`src/rtl/hazard_scoreboard_pkg.sv`:
```
`default_nettype none
// +----------------------------------------------------------------------------+
// | Package    : hazard_pkg                                                    |
// | Description: Shared types and constants for the hazard scoreboard: stage   |
// |              codes for forward selects, the "operand unused" Tuse marker,  |
// |              default widths and the scoreboard slot record.                |
// | Revision   : 1.0 - initial release                                         |
// +----------------------------------------------------------------------------+
package hazard_pkg;

    // Default configuration of the MIPS core this controller sits in
    localparam int unsigned STAGES_DEF = 3;
    localparam int unsigned REG_W_DEF  = 5;
    localparam int unsigned T_W_DEF    = 2;
    localparam int unsigned MD_W_DEF   = 4;

    // Forward-select stage codes (0 = take the register file value)
    typedef enum logic [1:0] {
        FWD_RF = 2'd0,
        FWD_E  = 2'd1,
        FWD_M  = 2'd2,
        FWD_W  = 2'd3
    } fwd_stage_e;

    // A Tuse of all-ones marks an operand the instruction does not read
    localparam logic [T_W_DEF-1:0] TUSE_NONE = '1;

    // One in-flight register write at the default widths
    typedef struct packed {
        logic                 valid;
        logic [REG_W_DEF-1:0] wreg;
        logic [T_W_DEF-1:0]   tnew;
    } slot_t;

endpackage : hazard_pkg
`default_nettype wire

```
`src/rtl/hazard_scoreboard_if.sv`:
```
`default_nettype none
// +----------------------------------------------------------------------------+
// | Interface  : hazard_scoreboard_if                                          |
// | Description: D-stage decode fields into the scoreboard and the stall /     |
// |              bubble / forward / MDU-busy controls back to the pipeline.    |
// | Revision   : 1.0 - initial release                                         |
// +----------------------------------------------------------------------------+
interface hazard_scoreboard_if
    import hazard_pkg::*;
#(
    parameter int STAGES = STAGES_DEF,
    parameter int REG_W  = REG_W_DEF,
    parameter int T_W    = T_W_DEF,
    parameter int MD_W   = MD_W_DEF
);
    localparam int FWD_W = $clog2(STAGES + 1);

    logic             clr;
    logic [REG_W-1:0] d_rs;
    logic [REG_W-1:0] d_rt;
    logic [T_W-1:0]   d_tuse_rs;
    logic [T_W-1:0]   d_tuse_rt;
    logic             d_regwrite;
    logic [REG_W-1:0] d_wreg;
    logic [T_W-1:0]   d_tnew;
    logic             d_md_start;
    logic [MD_W-1:0]  d_md_time;
    logic             d_md_use;
    logic             stall;
    logic             bubble_e;
    logic [FWD_W-1:0] fwd_rs;
    logic [FWD_W-1:0] fwd_rt;
    logic             md_busy;

    // Decoder / pipeline side
    modport master (
        output clr, d_rs, d_rt, d_tuse_rs, d_tuse_rt, d_regwrite, d_wreg,
               d_tnew, d_md_start, d_md_time, d_md_use,
        input  stall, bubble_e, fwd_rs, fwd_rt, md_busy
    );

    // Scoreboard side
    modport slave (
        input  clr, d_rs, d_rt, d_tuse_rs, d_tuse_rt, d_regwrite, d_wreg,
               d_tnew, d_md_start, d_md_time, d_md_use,
        output stall, bubble_e, fwd_rs, fwd_rt, md_busy
    );

endinterface : hazard_scoreboard_if
`default_nettype wire

```
`src/rtl/hazard_scoreboard_md_busy_counter.sv`:
```
`default_nettype none
// +----------------------------------------------------------------------------+
// | Module     : md_busy_counter                                               |
// | Description: Multiply/divide occupancy counter. Loads the operation's      |
// |              latency on issue, counts down to zero, flags busy while       |
// |              non-zero.                                                     |
// | Revision   : 1.0 - initial release                                         |
// +----------------------------------------------------------------------------+
module md_busy_counter
    import hazard_pkg::*;
#(
    parameter int MD_W = MD_W_DEF
) (
    input  logic            clk,
    input  logic            reset_n,
    input  logic            load_i,
    input  logic [MD_W-1:0] time_i,
    output logic            busy_o
);

    logic [MD_W-1:0] cnt_q;
    logic [MD_W-1:0] cnt_d;

    // A new issue overrides any residual count; otherwise drain toward zero
    always_comb begin
        cnt_d = cnt_q;
        if (load_i) begin
            cnt_d = time_i;
        end else if (cnt_q != '0) begin
            cnt_d = cnt_q - MD_W'(1);
        end
    end

    // Counter register
    always_ff @(posedge clk or negedge reset_n) begin
        if (!reset_n) begin
            cnt_q <= '0;
        end else begin
            cnt_q <= cnt_d;
        end
    end

    assign busy_o = (cnt_q != '0);

endmodule : md_busy_counter
`default_nettype wire

```
`src/rtl/hazard_scoreboard.sv`:
```
`default_nettype none
// +----------------------------------------------------------------------------+
// | Module     : hazard_scoreboard                                             |
// | Description: Stall/forward controller. Tracks in-flight GPR writes over    |
// |              STAGES post-decode stages with per-slot Tnew, compares them   |
// |              against per-operand Tuse, and adds an MDU busy window.        |
// | Revision   : 1.0 - initial release                                         |
// +----------------------------------------------------------------------------+
module hazard_scoreboard
    import hazard_pkg::*;
#(
    parameter int STAGES = STAGES_DEF,
    parameter int REG_W  = REG_W_DEF,
    parameter int T_W    = T_W_DEF,
    parameter int MD_W   = MD_W_DEF
) (
    input  logic               clk,
    input  logic               reset_n,
    hazard_scoreboard_if.slave hz
);

    localparam int FWD_W = $clog2(STAGES + 1);

    // Slot record at this instance's widths (slot 1 = E, slot STAGES = oldest)
    typedef struct packed {
        logic             valid;
        logic [REG_W-1:0] wreg;
        logic [T_W-1:0]   tnew;
    } sb_slot_t;

    sb_slot_t [STAGES:1] slot_q;
    sb_slot_t [STAGES:1] slot_d;
    logic     [STAGES:1] hit_rs;
    logic     [STAGES:1] hit_rt;

    logic             found_rs, found_rt;
    logic [T_W-1:0]   tnew_rs, tnew_rt;
    logic [FWD_W-1:0] sel_rs, sel_rt;
    logic             stall_rs, stall_rt;
    logic             md_busy;
    logic             stall;

    function automatic logic [T_W-1:0] sat_dec(input logic [T_W-1:0] t);
        return (t == '0) ? '0 : t - T_W'(1);
    endfunction

    // Per-slot match against the D sources and next-state shift; $0 never matches
    for (genvar k = 1; k <= STAGES; k++) begin : g_slot
        assign hit_rs[k] = slot_q[k].valid && (slot_q[k].wreg == hz.d_rs) && (hz.d_rs != '0);
        assign hit_rt[k] = slot_q[k].valid && (slot_q[k].wreg == hz.d_rt) && (hz.d_rt != '0);

        if (k == 1) begin : g_head
            // A stalled D cycle injects a bubble; clr wins over a real issue
            assign slot_d[k] = (hz.clr || stall) ? '0 :
                sb_slot_t'{valid: hz.d_regwrite && (hz.d_wreg != '0),
                           wreg:  hz.d_wreg,
                           tnew:  sat_dec(hz.d_tnew)};
        end else begin : g_shift
            assign slot_d[k] = hz.clr ? '0 :
                sb_slot_t'{valid: slot_q[k-1].valid,
                           wreg:  slot_q[k-1].wreg,
                           tnew:  sat_dec(slot_q[k-1].tnew)};
        end
    end

    // Youngest-match priority: scan oldest to youngest so the lowest slot wins
    always_comb begin
        found_rs = 1'b0;
        found_rt = 1'b0;
        tnew_rs  = '0;
        tnew_rt  = '0;
        sel_rs   = '0;
        sel_rt   = '0;
        for (int k = STAGES; k >= 1; k--) begin
            if (hit_rs[k]) begin
                found_rs = 1'b1;
                tnew_rs  = slot_q[k].tnew;
                sel_rs   = FWD_W'(k);
            end
            if (hit_rt[k]) begin
                found_rt = 1'b1;
                tnew_rt  = slot_q[k].tnew;
                sel_rt   = FWD_W'(k);
            end
        end
    end

    // Unused operands (Tuse all-ones) can never stall
    assign stall_rs = found_rs && (hz.d_tuse_rs != '1) && (tnew_rs > hz.d_tuse_rs);
    assign stall_rt = found_rt && (hz.d_tuse_rt != '1) && (tnew_rt > hz.d_tuse_rt);
    assign stall    = stall_rs || stall_rt || (hz.d_md_use && md_busy);

    assign hz.stall    = stall;
    assign hz.bubble_e = stall;
    assign hz.fwd_rs   = (found_rs && (tnew_rs == '0)) ? sel_rs : '0;
    assign hz.fwd_rt   = (found_rt && (tnew_rt == '0)) ? sel_rt : '0;
    assign hz.md_busy  = md_busy;

    // Scoreboard slot registers
    always_ff @(posedge clk or negedge reset_n) begin
        if (!reset_n) begin
            slot_q <= '0;
        end else begin
            slot_q <= slot_d;
        end
    end

    md_busy_counter #(
        .MD_W (MD_W)
    ) u_md_busy_counter (
        .clk     (clk),
        .reset_n (reset_n),
        .load_i  (!stall && hz.d_md_start),
        .time_i  (hz.d_md_time),
        .busy_o  (md_busy)
    );

endmodule : hazard_scoreboard
`default_nettype wire

```
`src/flat_wrapper.sv`:
```
// flat-port wrapper written by rule: the top's interface ports become plain ports
module hazard_scoreboard_flat import hazard_pkg::*;
#(
    parameter int STAGES = STAGES_DEF,
    parameter int REG_W  = REG_W_DEF,
    parameter int T_W    = T_W_DEF,
    parameter int MD_W   = MD_W_DEF
)
  (clk, reset_n, hz_clr, hz_d_rs, hz_d_rt, hz_d_tuse_rs, hz_d_tuse_rt, hz_d_regwrite, hz_d_wreg, hz_d_tnew, hz_d_md_start, hz_d_md_time, hz_d_md_use, hz_stall, hz_bubble_e, hz_fwd_rs, hz_fwd_rt, hz_md_busy);
  hazard_scoreboard_if #(.STAGES(STAGES), .REG_W(REG_W), .T_W(T_W), .MD_W(MD_W)) hz_i ();
  input  logic clk;
  input  logic reset_n;
  input wire logic [$bits(hz_i.clr)-1:0] hz_clr;
  input wire logic [$bits(hz_i.d_rs)-1:0] hz_d_rs;
  input wire logic [$bits(hz_i.d_rt)-1:0] hz_d_rt;
  input wire logic [$bits(hz_i.d_tuse_rs)-1:0] hz_d_tuse_rs;
  input wire logic [$bits(hz_i.d_tuse_rt)-1:0] hz_d_tuse_rt;
  input wire logic [$bits(hz_i.d_regwrite)-1:0] hz_d_regwrite;
  input wire logic [$bits(hz_i.d_wreg)-1:0] hz_d_wreg;
  input wire logic [$bits(hz_i.d_tnew)-1:0] hz_d_tnew;
  input wire logic [$bits(hz_i.d_md_start)-1:0] hz_d_md_start;
  input wire logic [$bits(hz_i.d_md_time)-1:0] hz_d_md_time;
  input wire logic [$bits(hz_i.d_md_use)-1:0] hz_d_md_use;
  output wire logic [$bits(hz_i.stall)-1:0] hz_stall;
  output wire logic [$bits(hz_i.bubble_e)-1:0] hz_bubble_e;
  output wire logic [$bits(hz_i.fwd_rs)-1:0] hz_fwd_rs;
  output wire logic [$bits(hz_i.fwd_rt)-1:0] hz_fwd_rt;
  output wire logic [$bits(hz_i.md_busy)-1:0] hz_md_busy;
  assign hz_i.clr = hz_clr;
  assign hz_i.d_rs = hz_d_rs;
  assign hz_i.d_rt = hz_d_rt;
  assign hz_i.d_tuse_rs = hz_d_tuse_rs;
  assign hz_i.d_tuse_rt = hz_d_tuse_rt;
  assign hz_i.d_regwrite = hz_d_regwrite;
  assign hz_i.d_wreg = hz_d_wreg;
  assign hz_i.d_tnew = hz_d_tnew;
  assign hz_i.d_md_start = hz_d_md_start;
  assign hz_i.d_md_time = hz_d_md_time;
  assign hz_i.d_md_use = hz_d_md_use;
  assign hz_stall = hz_i.stall;
  assign hz_bubble_e = hz_i.bubble_e;
  assign hz_fwd_rs = hz_i.fwd_rs;
  assign hz_fwd_rt = hz_i.fwd_rt;
  assign hz_md_busy = hz_i.md_busy;
  hazard_scoreboard #(.STAGES(STAGES), .REG_W(REG_W), .T_W(T_W), .MD_W(MD_W)) u_core (.clk(clk), .reset_n(reset_n), .hz(hz_i));
endmodule
```
`config.mk`:
```
export PLATFORM = ihp-sg13g2
export DESIGN_NAME = hazard_scoreboard_flat
export DESIGN_NICKNAME = d
export VERILOG_FILES = /design/src/rtl/hazard_scoreboard_pkg.sv /design/src/rtl/hazard_scoreboard_if.sv /design/src/rtl/hazard_scoreboard_md_busy_counter.sv /design/src/rtl/hazard_scoreboard.sv /design/src/flat_wrapper.sv
export SDC_FILE = /design/constraint.sdc
export NUM_CORES = 1
export LEC_CHECK = 0
export BUFFER_PORTS_ARGS = -buffer_cell sg13g2_buf_4
export CORE_UTILIZATION = 55
export DETAILED_ROUTE_END_ITERATION = 8
export HOLD_SLACK_MARGIN = 0.03
export PLACE_DENSITY = 0.81
export SLEW_MARGIN = 5
export SYNTH_ARGS = -nofsm -noshare
export SYNTH_HDL_FRONTEND = slang
export SYNTH_HIERARCHICAL = 1
export SYNTH_SLANG_ARGS = --single-unit
export TNS_END_PERCENT = 1
```
`constraint.sdc`:
```
create_clock -name clk -period 2.4 [get_ports clk]
set_input_delay 0.48 -clock clk [delete_from_list [all_inputs] [get_ports clk]]
set_output_delay 0.48 -clock clk [all_outputs]
set_load 0.01 [all_outputs]
```
* After elaboration in Yosys (flattened, before gate mapping)
Index checks and enable logic that the tools add are counted.
** Storage, ports and cells
- Register bits :: 28
- RAM bits :: 0
- ROM bits :: 0
- Bits in latches :: 0
- Output and inout bits :: 7
- Logic and storage cells :: 87
- Memories kept :: 0
** Operators by class
- Multiplexer cells :: 28
- Add/sub/neg operators :: 4
- Div/mod/pow operators :: 0
- Reductions and logical operators :: 35
- Bitwise operators :: 0
- Multiply operators :: 0
- Equality and inequality tests :: 8
- Shift-type cells :: 0
- Magnitude comparators :: 2
** Operators with widths (count)
- 2-bit 2-to-1 mux :: 17
- 5-bit == test :: 6
- 8-bit 2-to-1 mux :: 3
- 1-bit logical AND :: 21
- 5-bit nonzero test :: 3
- 2-bit zero test :: 5
- 4-bit 2-to-1 mux :: 2
- 1-bit 2-to-1 mux :: 6
- 2-bit by 1-bit subtractor with 2-bit output (second input constant) :: 3
- 2-bit > comparator :: 2
- 2-bit inequality test (second input constant) :: 2
- 4-bit nonzero test :: 1
- 4-bit by 1-bit subtractor with 4-bit output (second input constant) :: 1
- 1-bit logical OR :: 3
- 2-bit nonzero test :: 1
- 1-bit zero test :: 1

* Longest topological paths before layout
Gate-level depths: netlist of the first run.
- Depth in word-level cells :: 13
- Gate-level depth with buffers :: 10

* Modules after synthesis
The synthesis of the first run kept the hierarchy.
** By module, submodules not included
- hazard_scoreboard :: cells an instance 167, times used 1, area each 2714.2 um^2
- md_busy_counter :: cells an instance 20, times used 1, area each 364.7 um^2

* Worst setup path after synthesis of the first run
OpenSTA, ideal clock, no wires.
- Path kind :: input port to output port
- Start point :: in hz_d_rt[2]
- End point :: out hz_stall
- Slack :: 0.288 ns
- Stages on the path :: 8
- Data arrival time :: 1.632 ns
- Required time :: 1.920 ns
- Cell sequence :: or2_1 > a221oi_1 > nand4_1 > o21ai_1 > nand4_1 > a21oi_2 > or3_1 > buf_1
** On the way
- Cells in the longest elaborated chain, start to end :: 10
** Ends and longest elaborated chain
- from (decl) :: line flat_wrapper.sv:15 : input wire logic [$bits(hz_i.d_rt)-1:0] hz_d_rt;
- 5-bit == test :: line hazard_scoreboard.sv:50 : assign hit_rt[k] = slot_q[k].valid && (slot_q[k].wreg == hz.d_rt) && (hz.d_rt != '0);
- 1-bit logical AND (2 in a row) :: line hazard_scoreboard.sv:50
- 2-bit 2-to-1 mux / 1-bit 2-to-1 mux (equally long branches) (3 in a row) :: line hazard_scoreboard.sv:80 : if (hit_rt[k]) begin
- 2-bit > comparator / 1-bit logical AND (equally long branches) :: line hazard_scoreboard.sv:90 : assign stall_rt = found_rt && (hz.d_tuse_rt != '1) && (tnew_rt > hz.d_tuse_rt);
- 1-bit logical AND (*) :: line hazard_scoreboard.sv:90
- 1-bit logical OR (*) (2 in a row) :: line hazard_scoreboard.sv:91 : assign stall = stall_rs || stall_rt || (hz.d_md_use && md_busy);
- to (decl) :: line flat_wrapper.sv:24 : output wire logic [$bits(hz_i.stall)-1:0] hz_stall;
Every way passes the cells marked *; elsewhere a longest branch is shown, timed or not.

* Worst setup path after layout of the first run
- Start point :: in hz_d_rs[2]
- End point :: out hz_stall
** On the way
- Cells in the longest elaborated chain, start to end :: 10
** Ends and longest elaborated chain
- from (decl) :: line flat_wrapper.sv:14 : input wire logic [$bits(hz_i.d_rs)-1:0] hz_d_rs;
- 5-bit == test :: line hazard_scoreboard.sv:49 : assign hit_rs[k] = slot_q[k].valid && (slot_q[k].wreg == hz.d_rs) && (hz.d_rs != '0);
- 1-bit logical AND (2 in a row) :: line hazard_scoreboard.sv:49
- 2-bit 2-to-1 mux / 1-bit 2-to-1 mux (equally long branches) (3 in a row) :: line hazard_scoreboard.sv:75 : if (hit_rs[k]) begin
- 2-bit > comparator / 1-bit logical AND (equally long branches) :: line hazard_scoreboard.sv:89 : assign stall_rs = found_rs && (hz.d_tuse_rs != '1) && (tnew_rs > hz.d_tuse_rs);
- 1-bit logical AND (*) :: line hazard_scoreboard.sv:89
- 1-bit logical OR (*) (2 in a row) :: line hazard_scoreboard.sv:91
Marks and branches as above.

==> results of run 1 <==
[state kept, by name (all words and copies together), names as in the netlist]
register                        count
u_core/slot_q                      24
u_core/u_md_busy_counter/cnt_q      4
[worst register-to-register path: cells and delay by family, from the launching register on]
kind                   cells  stage delay (ns)
DFF                        1             0.22
and+or+nand+nor            4             0.62
buffers and inverters      1             0.19
muxes                      1             0.18
AOI/OAI and AO/OA          3             0.57
[layer usage]
layer   vias up  GRT usage
Metal2      734      0.210
Metal3       93      0.105
Metal1      807          -
Metal5        -          0
Metal4        3    0.00320
[final timing paths]
kind	start	end	slack [ns]	cells past startpoint
worst max-delay path	hz_d_rs[2]	hz_stall	0.02	10
worst min-delay path	u_core/slot_q[0]	u_core/slot_q[8]	0.28	1
worst max register to register	u_core/slot_q[11]	u_core/u_md_busy_counter/cnt_q[2]	0.50	9
worst min register to register	u_core/slot_q[0]	u_core/slot_q[8]	0.28	1
max in group asynchronous	reset_n	u_core/slot_q[20]	1.45	3
min in group asynchronous	reset_n	u_core/slot_q[0]	0.49	1
[cell usage after synthesis]
cell and n:
a21o_1 1, a21oi_1 4, a21oi_2 2, a221oi_1 7
a22oi_1 4, and2_1 3, and2_2 1, and4_1 2
buf_1 3, buf_4 1, dfrbpq_1 28, inv_1 10
mux2_1 4, nand2_1 14, nand2b_1 9, nand3_1 1
nand3b_1 1, nand4_1 5, nor2_1 3, nor2_2 1
nor2b_1 12, nor2b_2 1, nor3_1 10, nor4_1 17
nor4_2 2, o21ai_1 7, or2_1 6, or3_1 2
or4_1 1, xnor2_1 1, xor2_1 24
[final cells by class]
class,count,area share
inverters,10,0.0144
multi-input cells,145,0.430
repair buffers,53,0.173
flip-flops and latches,28,0.363
clock buffers,5,0.0192
[cells by family after synthesis]
group	after synthesis	synth area share
muxes	4	0.0236
AOI/OAI and AO/OA	25	0.0931
and+or+nand+nor	91	0.291
DFF	28	0.446
xor gates and xnor gates	25	0.118
buffers and inverters	14	0.0295
[metrics by stage]
| step | area [sq um] | setup TNS (ns) | instances | worst slack [ns] | hold slack, ns |
|---|---|---|---|---|---|
| 2_1_floorplan | 3080 | 0 | 187 | 0.288 | 0.251 |
| 3_3_place_gp | 3670 | 0 | 232 | 0.122 | 0.262 |
| 3_5_place_dp | 3670 | 0 | 232 | 0.0620 | 0.263 |
| 4_1_cts | 3740 | 0 | 237 | 0.0527 | 0.277 |
| 5_1_grt | 3780 | -0.101 | 241 | -0.0511 | 0.313 |
| 6_report | 3780 | 0 | 241 | 0.0192 | 0.283 |
[power breakdown]
group | switching (mW) | internal, mW
logic | 0.0955 | 0.115
registers | 0.0366 | 0.698
clock network | 0.0902 | 0.0771
total | 0.222 | 0.891
[repair_timing]
| item | CTS | global route |
|---|---|---|
| gates resized for setup | 0 | 2 |
| setup buffers | 0 | 4 |
| setup endpoints to repair | 0 | 2 |
==> results.sh, run 1 <==
export IMPL_status="completed"
export IMPL_clockBufferDepth=2
export IMPL_avgSynthCellArea_sq_um=16.5
export IMPL_synth_cell_types=31
export IMPL_rows=19
export IMPL_utilization=0.708
export IMPL_areaGrowthSynthToFinish_pct=22.8
export IMPL_worst_pin_slew_ns=0.279
export IMPL_die_w_microns=110
export IMPL_start_util=0.576
export IMPL_worstHoldPathType="reg2reg"
export IMPL_wirelength_mm=6.40
export IMPL_final_cell_mix="buf_4, dfrbpq_1, xor2_1, nor4_1, buf_1"
export IMPL_via_per_inst=6.79
export IMPL_required_ns=1.92
export IMPL_crit_path_max_incr_delay_ns=0.23
export IMPL_drive_gt1_frac=0.216
export IMPL_cts_hold_fix_buffers=0
export IMPL_setup_viol=0
export IMPL_wl_per_cell_microns=26.6
export IMPL_ys_warnings_count=5
export IMPL_grt_max_degree=9
export IMPL_cp_top_family="simple AND/OR/NAND/NOR gates"
export IMPL_clock_latency_ns=0.19
export IMPL_metal2_length_mm=3.31
export IMPL_ys_ff_latch=28
export IMPL_fmax_mhz=420
export IMPL_min_period_ns=2.38
export IMPL_crit_arrival_ns=1.90
export IMPL_grt_overflow_total=0
export IMPL_cts_sinks=28
export IMPL_fin_crit_sh=0.992
export IMPL_ios=38
export IMPL_seqCellArea_sq_um=1370
export IMPL_drv_fanout=0
export IMPL_ant_nets=0
export IMPL_antenna_found_initial=0
export IMPL_dp_hpwl_mm=5.27
export IMPL_multi_input_area_sq_um=1630
export IMPL_routed_via_count=1637
export IMPL_synth_area_leader_cell="dfrbpq_1"
export IMPL_syn_nets=218
export IMPL_grt_util_all_layers=0.0759
export IMPL_maxCapViolations=0
export IMPL_finish_net_count=274
export IMPL_synthTopCellsByArea="dfrbpq_1, xor2_1, nor4_1, nor2b_1, a221oi_1"
export IMPL_power_mw=1.11
export IMPL_path_cells="buf_4 > nor4_2 > a221oi_1 > buf_2 > and4_1 > a221oi_1 > or3_1 > o21ai_1 > or3_1 > buf_4"
export IMPL_yosysSeqAreaShare=0.446
export IMPL_netlist_area_leader_share=0.446
export IMPL_synth_cells=187
export IMPL_wl_metal3_mm=2.58
export IMPL_cts_max_level=2
export IMPL_worst_path_buf_inv=3
export IMPL_synth_area_sq_um=3080
export IMPL_p_leak_nw=122
export IMPL_final_common_cell="buf_4"
export IMPL_final_max_slew_viol_count=0
export IMPL_cp_max_fo=5
export IMPL_top_layer="Metal5"
export IMPL_grt_pass1_vias=1597
export IMPL_antenna_cells=0
export IMPL_grt_pass1_wl_mm=10.2
export IMPL_coreArea_sq_um=5340
export IMPL_drc=0
export IMPL_path_class="in2out"
export IMPL_routabilityCongestion=0.529
export IMPL_tapCellCount=0
export IMPL_hold_violations=0
export IMPL_cts_buffers=5
export IMPL_tritoncts="done"
export IMPL_cts_root_buf="buf_4"
export IMPL_drtIter0Drc=158
export IMPL_critPathSlowestCell="a221oi_1"
export IMPL_dieArea_sq_um=12100
export IMPL_powerDensity_nw_per_um2=294
export IMPL_worst_setup_path_end_kind="output pin"
export IMPL_dr_pass1_iters=4
export IMPL_finClkSkew_ns=0.00321
export IMPL_fp_dieH_microns=110
export IMPL_wl_metal4_microns=501
export IMPL_cp_start_kind="input port"
export IMPL_port_buffers=37
export IMPL_peakVddDrop_mv=3.59
export IMPL_clkSlewWorstSetupHoldPaths_ns=0.05
export IMPL_maxSlewHeadroom=0.889
export IMPL_fill_cells=254
Power figures use the tool's default switching activity.
==> run 2: changes to the inputs <==
- BUFFER_PORTS_ARGS: -buffer_cell sg13g2_buf_4 -> unset
- CORE_MARGIN: unset -> 24
- DONT_BUFFER_PORTS: unset -> 1
- PLACE_DENSITY: 0.81 -> 0.73
==> run 2 against run 1 <==
  * Clock skew is 0.0016 ns higher
  * Largest power group unchanged
  * Non-clock buffer count is 49 lower
  * Worst setup slack better by 0.16 ns
  * Clock power hardly changed
  * Register-to-register slack worse by 0.09 ns
  * Total power is 6.0% lower
  * Via count is 17% lower
==> results.sh, run 2 (synthesized netlist as in run 1, its figures left out) <==
export IMPL_fmax_mhz=451
export IMPL_ctsResizeCount=0
export IMPL_switching_power_mw=0.195
export IMPL_largest_register_ffs=24
export IMPL_fp_dieH_microns=123
export IMPL_p_leak_nw=148
export IMPL_final_common_cell="dfrbpq_1"
export IMPL_hold_start="u_core/slot_q[0]"
export IMPL_tapCellCount=0
export IMPL_r2r_setup_slack_ns=0.41
export IMPL_finClkSkew_ns=0.00482
export IMPL_cts_setup_buffers=0
export IMPL_setup_viol=0
export IMPL_cp_start_kind="input port"
export IMPL_cts_buffers=5
export IMPL_worst_setup_path_end_kind="output pin"
export IMPL_cp_max_fo=5
export IMPL_seq_power_share=0.701
export IMPL_grt_overflow_total=0
export IMPL_drtIter0Drc=110
export IMPL_worstHoldPathType="reg2reg"
export IMPL_grt_max_degree=29
export IMPL_clkSlewWorstSetupHoldPaths_ns=0.05
export IMPL_cts_root_buf="buf_4"
export IMPL_antenna_cells=0
export IMPL_tritoncts="done"
export IMPL_clockBufferDepth=2
export IMPL_setup_tns_ns=0
export IMPL_reg2reg_depth=10
export IMPL_fin_crit_sh=0.924
export IMPL_reg_top3="u_core/slot_q: 24 flops, u_core/u_md_busy_counter/cnt_q: 4 flops"
export IMPL_holdPathEnd="u_core/slot_q[8]"
export IMPL_drive_gt1_frac=0.0625
export IMPL_metal2_length_mm=3.17
export IMPL_start_util=0.576
export IMPL_min_period_ns=2.22
export IMPL_dp_hpwl_mm=4.93
export IMPL_die_w_microns=123
export IMPL_wl_metal3_mm=2.68
export IMPL_required_ns=1.92
export IMPL_postLayoutCellArea_sq_um=3140
export IMPL_r2r_start="u_core/slot_q[10]"
export IMPL_p_sw_frac=0.187
export IMPL_wl_per_cell_microns=31.3
export IMPL_grt_util_all_layers=0.0557
export IMPL_regMostFlops="u_core/slot_q"
export IMPL_internal_power_mw=0.851
export IMPL_p_clk_frac=0.162
export IMPL_ant_nets=0
export IMPL_wirelength_mm=6.01
export IMPL_status="completed"
export IMPL_r2r_end="u_core/u_md_busy_counter/cnt_q[2]"
export IMPL_maxCapViolations=0
export IMPL_dieArea_sq_um=15100
export IMPL_grt_pass1_vias=1452
export IMPL_cts_hold_fix_buffers=0
export IMPL_drv_fanout=0
export IMPL_clock_latency_ns=0.19
export IMPL_maxSlewHeadroom=0.860
export IMPL_path_class="in2out"
export IMPL_cts_max_level=2
export IMPL_ios=38
export IMPL_worst_pin_slew_ns=0.352
export IMPL_worstHoldPathCells=1
export IMPL_coreArea_sq_um=5340
export IMPL_wl_metal4_microns=160
export IMPL_antenna_found_initial=0
export IMPL_cts_sinks=28
export IMPL_powerDensity_nw_per_um2=333
export IMPL_final_cell_mix="dfrbpq_1, xor2_1, nor4_1, nand2_1, nor2b_1"
export IMPL_hold_violations=0
export IMPL_routed_via_count=1365
export IMPL_areaGrowthSynthToFinish_pct=2.12
export IMPL_place_area_sq_um=3070
export IMPL_routabilityCongestion=0.549
export IMPL_final_max_slew_viol_count=0
export IMPL_peakVddDrop_mv=1.70
export IMPL_grt_pass1_wl_mm=9.62
export IMPL_power_frac_comb=0.137
export IMPL_drc=0
export IMPL_finish_net_count=225
export IMPL_via_per_inst=7.11
export IMPL_crit_arrival_ns=1.74
export IMPL_power_mw=1.05
export IMPL_port_buffers=0
export IMPL_dr_pass1_iters=4
export IMPL_rsz0062_at_grt="no"
export IMPL_rows=19
==> run 2: cell count changes in the layout (fill, tap and decap cells not counted), sizes merged <==
cell / previous run / this run
buf: 58 / 9
==> run 2: area by class of cell <==
| type | count | area [sq um] |
|---|---|---|
| Fill cell | 295 | 2200 |
| Multi-Input combinational cell | 145 | 1620 |
| Sequential cell | 28 | 1370 |
| Clock buffer | 5 | 72.6 |
| Inverter | 10 | 54.4 |
| Timing Repair Buffer | 4 | 29.0 |
==> run 2: power by group through the flow <==
stage / Sequential (mW) / Clock [mW] / Combinational [mW]
global route: 0.740 / 0.189 / 0.161
floorplan: 0.733 / 0 / 0.125
global placement: 0.740 / 0 / 0.135
CTS: 0.734 / 0.171 / 0.143
detailed placement: 0.743 / 0 / 0.142
finish: 0.734 / 0.169 / 0.143
==> run 2: per-layer routing <==
metal | vias to the layer above | part of all wire | GRT usage
Metal3 | 35 | 0.45 | 0.0873
Metal5 | - | 0 | 0
Metal1 | 701 | - | -
Metal4 | 0 | 0.027 | 0.00180
Metal2 | 629 | 0.53 | 0.140
==> run 2: worst max-delay path, stage by stage <==
cell and delay [ns]:
nor4_2 0.19, a221oi_1 0.17, and4_1 0.14, a221oi_1 0.25, or3_1 0.18, o21ai_1 0.10
or3_1 0.23
==> run 2: worst max-delay path by stage <==
stage                          start                                 to
after global placement    hz_d_rt[2]                           hz_stall
after detailed placement  hz_d_rs[2]  u_core/u_md_busy_counter/cnt_q[2]
final                     hz_d_rs[2]                           hz_stall
after CTS                 hz_d_rt[2]                           hz_stall
after global routing      hz_d_rt[2]                        hz_bubble_e
after floorplan           hz_d_rt[2]                           hz_stall
==> run 2: metrics by stage <==
stage	std cells	util	hold slack (ns)	worst slack (ns)
global placement	187	0.575	0.260	0.224
floorplan	187	-	0.251	0.288
CTS	192	0.588	0.270	0.183
global route	192	0.588	0.291	0.0691
finish	192	0.588	0.269	0.182
detailed placement	187	0.575	0.262	0.169
